File: src/rtl/rwq_pkg.sv
// Shared types and constants for the register-file write queue.
package rwq_pkg;
    localparam int RWQ_DEPTH = 4;
    localparam int RWQ_AW    = 5;
    localparam int RWQ_DW    = 32;
    localparam logic [RWQ_AW-1:0] REG_ZERO = 5'd0;

    typedef struct packed {
        logic [RWQ_AW-1:0] r;
        logic [RWQ_DW-1:0] d;
    } rwq_entry_t;
endpackage

File: src/rtl/rwq_bypass_match.sv
// Finds the youngest pending queue entry whose destination matches a read index.
module rwq_bypass_match
    import rwq_pkg::*;
#(
    parameter int DEPTH = RWQ_DEPTH,
    parameter int AW    = RWQ_AW,
    parameter int DW    = RWQ_DW,
    localparam int PW   = $clog2(DEPTH)
) (
    input  rwq_entry_t       ent_i [DEPTH],
    input  logic [PW-1:0]    head_i,
    input  logic [PW:0]      count_i,
    input  logic [AW-1:0]    rd_i,
    output logic             hit_o,
    output logic [DW-1:0]    data_o
);
    logic [PW-1:0] idx;

    // Walk oldest to youngest so a later match overrides: the result is the entry nearest tail.
    always_comb begin
        hit_o  = 1'b0;
        data_o = '0;
        idx    = head_i;
        for (int i = 0; i < DEPTH; i++) begin
            idx = head_i + PW'(i);
            if ((PW+1)'(i) < count_i && ent_i[idx].r == rd_i && rd_i != REG_ZERO) begin
                hit_o  = 1'b1;
                data_o = ent_i[idx].d;
            end
        end
    end
endmodule

File: src/rtl/reg_write_queue.sv
// In-order write queue in front of the register file, with decode-stage bypass lookup.
module reg_write_queue
    import rwq_pkg::*;
#(
    parameter int DEPTH = RWQ_DEPTH,
    parameter int AW    = RWQ_AW,
    parameter int DW    = RWQ_DW
) (
    input  logic          clk,
    input  logic          rst,
    input  logic          pipe_we,
    input  logic [AW-1:0] pipe_r,
    input  logic [DW-1:0] pipe_data,
    input  logic          md_valid,
    input  logic [AW-1:0] md_r,
    input  logic [DW-1:0] md_data,
    output logic          md_ready,
    output logic          RegWrite,
    output logic [AW-1:0] write_r,
    output logic [DW-1:0] write_data,
    input  logic [AW-1:0] read_r1,
    input  logic [AW-1:0] read_r2,
    output logic          byp_hit1,
    output logic          byp_hit2,
    output logic [DW-1:0] byp_d1,
    output logic [DW-1:0] byp_d2,
    output logic          empty,
    output logic          full
);
    localparam int PW = $clog2(DEPTH);
    localparam int CW = PW + 1;

    logic [PW-1:0] head_q, head_d, tail_q, tail_d, md_idx;
    logic [CW-1:0] count_q, count_d;
    rwq_entry_t    ent_q [DEPTH];
    logic          pop, pipe_push, md_push;

    assign empty     = (count_q == '0);
    assign full      = (count_q == CW'(DEPTH));
    assign md_ready  = !rst && !full;
    assign pop       = !empty;
    // Writes to r0 are dropped here, but the md handshake still completes via md_ready.
    assign pipe_push = !rst && pipe_we && (pipe_r != REG_ZERO);
    assign md_push   = md_valid && md_ready && (md_r != REG_ZERO);
    assign md_idx    = tail_q + PW'(pipe_push);

    always_comb begin
        head_d  = head_q;
        tail_d  = tail_q + PW'(pipe_push) + PW'(md_push);
        count_d = count_q - CW'(pop) + CW'(pipe_push) + CW'(md_push);
        if (pop) begin
            head_d = head_q + PW'(1);
        end
    end

    always_ff @(posedge clk) begin
        if (rst) begin
            head_q  <= '0;
            tail_q  <= '0;
            count_q <= '0;
        end else begin
            head_q  <= head_d;
            tail_q  <= tail_d;
            count_q <= count_d;
        end
    end

    always_ff @(posedge clk) begin
        if (pipe_push) begin
            ent_q[tail_q] <= '{r: pipe_r, d: pipe_data};
        end
        if (md_push) begin
            ent_q[md_idx] <= '{r: md_r, d: md_data};
        end
    end

    assign RegWrite   = pop;
    assign write_r    = pop ? ent_q[head_q].r : '0;
    assign write_data = pop ? ent_q[head_q].d : '0;

    rwq_bypass_match #(.DEPTH(DEPTH), .AW(AW), .DW(DW)) u_byp1 (
        .ent_i  (ent_q),
        .head_i (head_q),
        .count_i(count_q),
        .rd_i   (read_r1),
        .hit_o  (byp_hit1),
        .data_o (byp_d1)
    );

    rwq_bypass_match #(.DEPTH(DEPTH), .AW(AW), .DW(DW)) u_byp2 (
        .ent_i  (ent_q),
        .head_i (head_q),
        .count_i(count_q),
        .rd_i   (read_r2),
        .hit_o  (byp_hit2),
        .data_o (byp_d2)
    );
endmodule

File: config.mk
export PLATFORM = asap7
export DESIGN_NAME = reg_write_queue
export DESIGN_NICKNAME = d
export VERILOG_FILES = /design/src/rtl/rwq_pkg.sv /design/src/rtl/rwq_bypass_match.sv /design/src/rtl/reg_write_queue.sv
export SDC_FILE = /design/constraint.sdc
export NUM_CORES = 1
export LEC_CHECK = 0
export CORE_MARGIN = 1
export CORE_UTILIZATION = 55
export CORNER = TC
export DETAILED_ROUTE_END_ITERATION = 10
export DONT_BUFFER_PORTS = 1
export GPL_ROUTABILITY_DRIVEN = 0
export PLACE_DENSITY = 0.84
export SETUP_SLACK_MARGIN = 50.0
export SYNTH_ARGS = -nofsm -noshare
export SYNTH_HDL_FRONTEND = slang
export SYNTH_HIERARCHICAL = 1
export SYNTH_MINIMUM_KEEP_SIZE = 0
export SYNTH_SLANG_ARGS = --single-unit
File: constraint.sdc
# times in ps, capacitances in fF
create_clock -name clk -period 450 [get_ports clk]
set_clock_uncertainty 20 [all_clocks]
set_input_delay 45 -clock clk [delete_from_list [all_inputs] [get_ports clk]]
set_output_delay 45 -clock clk [all_outputs]
set_load 3 [all_outputs]
==> results_dict.tcl, run 1 <==
set metrics [dict create \
    clk_pin_slew_worst_paths_ps 13 \
    finalCoreUtilization 0.608 \
    slew_headroom -0.0464 \
    die_w_um 25.5 \
    h-tree-depth 4 \
    fmax_mhz 1710 \
    crit_type "reg2out" \
    cp.arrival_ps 520 \
    final_net_count 3137 \
    rows 86 \
    syn_nets 2982 \
    grtUsageTotal 0.163 \
    drive_gt1_frac 0.442 \
    grt_overflow_total 0 \
    core_region_area_um2 543 \
    via_count 28809 \
    rr_worst_depth 8 \
    drt_iter0_drc 1068 \
    clockRootBuffer "BUFx8" \
    violations "max-slew violations, negative setup slack" \
    synth_area_per_cell_um2 0.105 \
    wl_um 9200 \
    syn_inst 2892 \
    synth_cell_types 37 \
    critPathRequiredTime_ps 385 \
    worst_slew_pin_slew_ps 335 \
    port_buffers 0 \
    period_minus_slack_ps 585 \
    outcome "finished with violations" \
    holdCritStartpoint "md_valid" \
    die_y_um 25.5 \
    netlist_area_um2 303 \
    crit_chain "INVx8, BUFx12f, INVx4, BUFx12f, AOI21x1, NOR2x1, AO21x1, AND4x1, AO21x1, AO221x1" \
    fin_area_um2 330 \
    end_kind "output pin" \
    dieArea_um2 648 \
    fillers 2463 \
    p_leak_uw 0.308 \
    final_common_cell "AO21x1" \
    cap_violations 0 \
    cts_buffer_depth 2 \
    diodes 0 \
    grt_first_pass_wirelength_um 13600 \
    dr.pass1.iters 7 \
    crit_buf_inv 4 \
    setup_violations 72 \
    slowest_stage "DFFHQNx2" \
    rsz0062_at_grt "yes" \
    area_growth_pct 9.14 \
    regArea_um2 45.3 \
    synth-seq-area-share 0.149 \
    max_stage_delay_ps 73 \
    dpl-instance-area_um2 299 \
    report.final.slew_viol_count 25 \
    io_pins 195 \
    yosysWarnings 34 \
    hold_end "ent_q[142]$_DFF_P_" \
    crit_family "compound AO/OA/AOI/OAI gates" \
    cp-start-kind "register" \
    r2r_start "tail_q[1]$_SDFF_PP0_" \
    grt_max_degree 235 \
    cts_sinks 155 \
    synth-seq-cells 155 \
    start_util 0.557 \
    cts_tree "done" \
    ff2ff_setup_slack_ps 13 \
    clk_latency_ps 80 \
    multiInputGateArea_um2 225 \
    cp_max_fo 128 \
    wl_per_cell_um 2.85 \
    drc_errors 0 \
    ant_nets 0 \
    fin_crit_sh 1.30 \
    post-dp-hpwl_um 6340 \
    timing.rr.end "ent_q[20]$_DFF_P_" \
    layout_setup_ws_ps -135 \
    grt_pass1_vias 25418 \
    vdd_drop_max_mv 6.13 \
    hold_class "in2reg" \
    finalHoldViolCount 0 \
    viasPerCell 8.91 \
    powerDensity_nw_per_um2 19200 \
    min_path_cells 3 \
    layout_common_cells "AO21x1, AND2x2, BUFx2" \
    cts_buffers 17 \
]
-- flip-flops by register name (all words and copies together), names as in the netlist --
| signal | cells |
|---|---|
| tail_q | 2 |
| ent_q | 148 |
| head_q | 2 |
| count_q | 3 |
-- cells by family after synthesis --
| family | after synthesis | share of synthesized area |
|---|---|---|
| and+or+nand+nor | 1029 | 0.308 |
| xor gates and xnor gates | 37 | 0.0197 |
| adders and majority gates | 2 | 0.00135 |
| DFF | 155 | 0.149 |
| buffers and inverters | 497 | 0.110 |
| AOI/OAI and AO/OA | 1172 | 0.412 |
-- metrics by stage --
step                setup slack, ps  setup TNS (ps)  instances  total power [uW]  hold WS, ps
floorplan                     -24.1           -1466       2892              4870         22.4
global placement              -23.7           -1127       2907              5320         23.4
detailed placement            -22.0           -1171       2907              5420         23.6
CTS                            -103           -6495       3230              6190        0.357
global route                   -123           -7847       3232              6500         3.42
finish                         -135           -7493       3232              6350         4.24
-- worst register-to-register path, stage by stage, from the launching register on --
cell and delay, ps:
DFFHQNx2 86, INVx2 27, AND5x1 49, BUFx10 34, NOR2x1 123, AO21x1 29, BUFx2 20, OA21x2 22
BUFx2 19
-- report_power, final --
part	internal (uW)	total (uW)	switching, uW
sequential	802	1020	223
clock	337	524	187
combinational	2320	4800	2480
-- per-layer routing --
metal	track usage	part of all wire	vias up	wire length, um
M4	0.0704	0.19	369	1780
M7	0	0.00043	-	4
M5	0.0371	0.036	12	335
M3	0.304	0.44	3326	4070
M6	0	0.00065	2	6
M2	0.386	0.33	14627	3000
M1	-	-	10473	-
-- cell usage after synthesis --
cell type / count / area, um2
AND3x2: 1 / 0.102
OR5x1: 3 / 0.350
OA211x2: 189 / 22.0
OAI21x1: 2 / 0.233
AOI211x1: 64 / 11.2
AO221x1: 98 / 14.3
BUFx4: 4 / 0.408
AND3x1: 11 / 0.962
NOR2x1: 280 / 24.5
OR3x1: 80 / 7.00
XNOR2x2: 11 / 1.76
XOR2x2: 24 / 3.85
INVx1: 194 / 8.49
OR4x1: 41 / 4.18
AOI21x1: 83 / 9.68
BUFx2: 238 / 17.4
BUFx3: 35 / 3.06
AND4x2: 4 / 0.467
BUFx6f: 17 / 2.48
NAND2x2: 3 / 0.437
AND2x2: 339 / 29.7
BUFx4f: 4 / 0.467
INVx2: 2 / 0.117
NAND3x1: 3 / 0.481
AND4x1: 70 / 7.14
OR2x2: 64 / 5.60
NOR3x1: 10 / 1.60
BUFx12f: 3 / 0.787
OA21x2: 203 / 20.7
FAx1: 2 / 0.408
NAND2x1: 114 / 9.97
AO21x1: 533 / 46.6
AND5x1: 3 / 0.350
OR5x2: 1 / 0.131
OR3x2: 2 / 0.204
DFFHQNx1: 155 / 45.2
XNOR2x1: 2 / 0.350
-- final cells by class --
| type | count | area share |
|---|---|---|
| inverters | 196 | 0.0270 |
| well taps | 172 | 0.0152 |
| clock buffers | 25 | 0.0214 |
| repair buffers | 437 | 0.117 |
| flip-flops and latches | 155 | 0.137 |
| multi-input cells | 2240 | 0.681 |
| clock inverters | 7 | 0.00163 |
-- timing repair --
item                                   CTS  global route
setup buffers                            0             1
setup endpoints to repair              103           130
hold buffers                           291             0
pin swaps                               10            14
endpoints found under the hold margin  155             0
gates cloned                             0             1
gates resized for setup                 51            20
-- worst max path at each step --
stage	end	slack, ps	cells past startpoint	from
floorplan	byp_d1[1]	-24	14	head_q[1]$_SDFFE_PP0N_
global placement	byp_d1[15]	-24	10	head_q[0]$_SDFFE_PP0N_
detailed placement	byp_d1[31]	-22	10	head_q[0]$_SDFFE_PP0N_
CTS	byp_d1[31]	-103	12	head_q[1]$_SDFFE_PP0N_
global route	byp_d1[20]	-123	12	head_q[1]$_SDFFE_PP0N_
finish	byp_d1[14]	-135	10	head_q[1]$_SDFFE_PP0N_
(Power assumes the default switching activity.)
==> run 2: changes to the inputs <==
- MAX_ROUTING_LAYER: not set -> M5
- SKIP_LAST_GASP: not set -> 1
==> run 2 against run 1 <==
  * Non-clock buffer count is 1 lower
  * Register-to-register slack better by 9 ps
  * Sequential cell count stayed put
  * Hold slack better by 3.9 ps
  * The run ends with negative setup slack unresolved
  * Maximum frequency is 0.29% higher
==> results_dict.tcl, run 2 (same netlist as run 1, synthesis figures left out) <==
set metrics [dict create \
    placedCellCount 2906 \
    wl_um 9240 \
    post-dp-hpwl_um 6250 \
    outcome "finished with violations" \
    final_common_cell "AO21x1" \
    h-tree-depth 4 \
    grt_max_degree 237 \
    grtUsageTotal 0.213 \
    core_region_area_um2 543 \
    start_util 0.557 \
    finalHoldViolCount 0 \
    die_w_um 25.5 \
    via_count 28849 \
    slowest_stage "DFFHQNx2" \
    cts_buffer_depth 2 \
    cap_violations 0 \
    report.final.slew_viol_count 0 \
    fillers 2458 \
    layout_common_cells "AO21x1, AND2x2, BUFx2" \
    power_uw 6380 \
    crit_chain "INVx8, BUFx6f, BUFx12f, INVx4, BUFx10, AOI21x1, NOR2x1, AO21x1, AND4x1, AO21x1, AO221x1" \
    grt_first_pass_wirelength_um 13700 \
    clk_pin_slew_worst_paths_ps 13 \
    die_y_um 25.5 \
    viasPerCell 8.93 \
    period_minus_slack_ps 584 \
    cts_tree "done" \
    rows 86 \
    io_pins 195 \
    grt_busiest_layer "M2" \
    grt_overflow_total 0 \
    setup_violations 94 \
    hold_end "ent_q[89]$_DFF_P_" \
    setup_tns_ps -9300 \
    drive_gt1_frac 0.443 \
    min_path_cells 4 \
    m2_usage 0.394 \
    crit_type "reg2out" \
    cp-start-kind "register" \
    critPathRequiredTime_ps 385 \
    end_kind "output pin" \
    p_leak_uw 0.310 \
    rsz0062_at_grt "yes" \
    diodes 0 \
    slew_headroom 0.128 \
    drt_iter0_drc 1180 \
    hold_class "in2reg" \
    wl_per_cell_um 2.86 \
    regMostFlops "ent_q" \
    timing.rr.end "ent_q[73]$_DFF_P_" \
    clk_latency_ps 82 \
    powerDensity_nw_per_um2 19200 \
    cp_common_cell "AO21x1" \
    startpoint "head_q[1]$_SDFFE_PP0N_" \
    hold_slack_ps 8.11 \
    rr_worst_depth 8 \
    cts_buffers 17 \
    max_stage_delay_ps 74 \
    fmax_mhz 1710 \
    m4_usage 0.0572 \
    top_regs "ent_q x148, count_q x3" \
    clockRootBuffer "BUFx8" \
    cp_max_fo 128 \
    area_growth_pct 9.56 \
    final_net_count 3136 \
    cts_sinks 155 \
    gr-usage-m3 0.312 \
    largest_register_ffs 148 \
    violations "negative setup slack" \
    drc_errors 0 \
    ant_nets 0 \
    stdcell_count 3231 \
    ff2ff_setup_slack_ps 22 \
    dr.pass1.iters 5 \
    dieArea_um2 648 \
    worst_slew_pin_slew_ps 279 \
    r2r_start "tail_q[1]$_SDFF_PP0_" \
    fin_crit_sh 1.30 \
    layout_setup_ws_ps -134 \
    cp.arrival_ps 519 \
    port_buffers 0 \
    vdd_drop_max_mv 7.06 \
    holdCritStartpoint "md_data[15]" \
    grt_pass1_vias 25220 \
]
## run 2: cell types whose count changed in the layout (fill, tap and decap cells not counted), sizes merged
cell     before  now
BUF         462  460
CKINVDC       0    1
## run 2: report_power, final
| group | switching [uW] | internal (uW) |
|---|---|---|
| clock network | 196 | 369 |
| registers | 224 | 802 |
| logic | 2480 | 2310 |
## run 2: through the flow
stage	utilization	instance area (um2)	worst slack [ps]
2_1_floorplan	-	304	-24.1
3_3_place_gp	0.551	299	-17.7
3_5_place_dp	0.551	299	-21.6
4_1_cts	0.607	329	-106
5_1_grt	0.611	332	-133
6_report	0.611	332	-134
## run 2: metal layers
metal	part of all wire	routed length [um]	vias up
M1	-	-	10470
M2	0.33	3060	14733
M3	0.45	4170	3311
M4	0.18	1660	335
M5	0.038	348	0
M6	0	0	0
M7	0	0	-
## run 2: how the worst max path moves through the flow
stage	end	slack [ps]	cells past startpoint
2_1_floorplan	byp_d1[1]	-24	14
6_report	byp_d1[19]	-134	11
3_5_place_dp	byp_d2[6]	-22	10
5_1_grt	byp_d2[23]	-133	12
4_1_cts	byp_d1[12]	-106	11
3_3_place_gp	byp_d2[23]	-18	10
## run 2: timing repair
item                                    in CTS  in global routing
resized for setup                           39                 24
hold endpoints to repair                   155                  0
pin swaps                                    2                 21
setup buffers                                0                  5
hold buffers                               286                  0
gates cloned                                 0                  2
endpoints found under the setup margin     103                166
## run 2: area by class of cell
type / count / area (um2) / area share
clock inverter: 8 / 0.919 / 0.00277
multi-input combinational: 2240 / 226 / 0.681
clock buffer: 24 / 7.54 / 0.0227
sequential: 155 / 45.2 / 0.136
inverter: 196 / 8.91 / 0.0269
tap: 172 / 5.02 / 0.0151
timing repair buffer: 436 / 38.1 / 0.115
## run 2: critical path, delay by kind of cell (launching register included)
kind	cells	cell delay, ps
AOI/OAI and AO/OA	4	141
buffers and inverters	5	100
DFF	1	74
and+or+nand+nor	2	35
==> run 3: changes to the inputs <==
- PLACE_DENSITY: 0.84 -> 0.74
==> run 3 against run 2 <==
  * The flow still finishes with violations (negative setup slack)
  * Clock power fell by 13%
  * Routed wire length fell by 3.3%
  * Register-to-register slack improved by 33 ps
  * Combinational power rose by 4%
  * Sequential power barely moved
  * Maximum frequency rose by 1.8%
  * Utilization rose by 1.3 points
  * First-iteration DRC count fell by 29%
  * Setup slack improved by 10 ps
  * Sequential cell count did not move
  * Critical path depth fell by 3
  * Largest cell class unchanged
  * Highest routed layer unchanged
==> results_dict.tcl, run 3 (same netlist as run 1, synthesis figures left out) <==
set metrics [dict create \
    layout_setup_ws_ps -123 \
    rr_worst_depth 9 \
    largest_register_ffs 148 \
    wl_um 8930 \
    layout_common_cells "AO21x1, AND2x2, BUFx2" \
    seq_power_share 0.157 \
    timing.rr.end "ent_q[125]$_DFF_P_" \
    cts_sinks 155 \
    rows 86 \
    p_leak_uw 0.320 \
    io_pins 195 \
    vdd_drop_max_mv 7.36 \
    viasPerCell 8.56 \
    comb_power_share 0.767 \
    period_minus_slack_ps 573 \
    die_y_um 25.5 \
    die_w_um 25.5 \
    startpoint "head_q[0]$_SDFFE_PP0N_" \
    cts_buffers 17 \
    hold_class "in2reg" \
    holdCritStartpoint "md_r[2]" \
    via_count 28477 \
    dpl-instance-area_um2 304 \
    report.final.slew_viol_count 0 \
    grt_first_pass_wirelength_um 13200 \
    max_stage_delay_ps 81 \
    final_net_count 3233 \
    start_util 0.557 \
    crit_buf_inv 3 \
    end_kind "output pin" \
    fin_area_um2 339 \
    top_regs "ent_q x148, count_q x3" \
    placedCellCount 2969 \
    grtUsageTotal 0.205 \
    port_buffers 0 \
    drive_gt1_frac 0.464 \
    powerDensity_nw_per_um2 19200 \
    cp-start-kind "register" \
    dieArea_um2 648 \
    cp_common_cell "AO21x1" \
    switching_share 0.445 \
    drc_errors 0 \
    cts_buffer_depth 2 \
    wl_m4_um 1450 \
    p_switching_uw 2900 \
    crit_type "reg2out" \
    worst_slew_pin_slew_ps 296 \
    outcome "finished with violations" \
    setup_violations 66 \
    ant_nets 0 \
    cap_violations 0 \
    stdcell_count 3328 \
    cts_tree "done" \
    fmax_mhz 1740 \
    grt_max_degree 142 \
    core_region_area_um2 543 \
    slew_headroom 0.0765 \
    worstSetupPathDepth 8 \
    ff2ff_setup_slack_ps 55 \
    area_growth_pct 12.0 \
    h-tree-depth 4 \
    clk_pin_slew_worst_paths_ps 13 \
    clk_latency_ps 80 \
    wl_per_cell_um 2.68 \
    route.m3.wl_um 4010 \
    dr.pass1.iters 4 \
    crit_family "buffers and inverters" \
    crit_path_end "byp_d1[19]" \
    diodes 0 \
    cp.arrival_ps 508 \
    post-dp-hpwl_um 6340 \
    critPathRequiredTime_ps 385 \
    internal_power_uw 3610 \
    power_uw 6510 \
    fin_crit_sh 1.27 \
    m2_length_um 3300 \
    slowest_stage "DFFHQNx3" \
    rsz0062_at_grt "yes" \
    final_common_cell "AO21x1" \
    grt_overflow_total 0 \
    regMostFlops "ent_q" \
    cp_max_fo 141 \
    violations "negative setup slack" \
    grt_pass1_vias 24357 \
    drt_iter0_drc 837 \
    r2r_start "tail_q[1]$_SDFF_PP0_" \
    power_frac_clock 0.076 \
    crit_chain "INVx8, BUFx3, BUFx6f, NOR2x1, AO21x1, AND4x1, AO21x1, AO221x2" \
    clockRootBuffer "BUFx8" \
    finalHoldViolCount 0 \
]
## run 3: worst min path at each step
stage,end,slack (ps),cells after the start
finish,ent_q[108]$_DFF_P_,7,4
global route,ent_q[3]$_DFF_P_,6,3
CTS,ent_q[87]$_DFF_P_,3,4
detailed placement,count_q[1]$_SDFF_PP0_,23,1
global placement,count_q[1]$_SDFF_PP0_,23,1
floorplan,count_q[1]$_SDFF_PP0_,22,1
## run 3: what timing repair did
| action | 4_1_cts | 5_1_grt |
|---|---|---|
| setup endpoints to repair | 103 | 108 |
| gates cloned | 0 | 9 |
| setup buffers | 1 | 13 |
| resized for setup | 42 | 71 |
| pin swaps | 0 | 22 |
| hold endpoints to repair | 155 | 0 |
| hold buffers | 304 | 0 |
## run 3: power by group through the flow
stage	Sequential, uW	Clock [uW]	Combinational, uW
2_1_floorplan	987	0	3890
3_3_place_gp	1020	0	4470
3_5_place_dp	1020	0	4550
4_1_cts	1010	491	4820
5_1_grt	1030	503	5150
6_report	1020	493	4990
## run 3: final cells by class
cell class	instances	area [um2]
timing repair buffer	533	47.5
tap	172	5.02
clock buffer	29	6.88
fill	2700	204
inverter	196	8.89
clock inverter	3	0.248
sequential	155	45.2
multi-input combinational	2240	225
## run 3: layer usage
| layer | track usage | vias up | share of wire |
|---|---|---|---|
| M7 | - | - | 0 |
| M6 | - | 0 | 0 |
| M5 | 0.0198 | 0 | 0.020 |
| M4 | 0.0502 | 210 | 0.16 |
| M3 | 0.295 | 2852 | 0.45 |
| M2 | 0.401 | 14751 | 0.37 |
| M1 | - | 10664 | - |
## run 3: metrics by stage
stage	hold WS [ps]	util	setup WS [ps]	setup TNS, ps
6_report	6.75	0.624	-123	-7548
5_1_grt	6.10	0.624	-139	-8169
4_1_cts	3.31	0.616	-104	-7548
3_5_place_dp	23.2	0.560	-21.7	-1048
3_3_place_gp	23.2	0.560	-18.4	-888
2_1_floorplan	22.4	-	-24.1	-1466
## run 3: worst register-to-register path: cells and delay by family, from the launching register on
family	cells	stage delay, ps
AOI/OAI and AO/OA	2	52
DFF	1	61
and+or+nand+nor	3	119
buffers and inverters	4	134
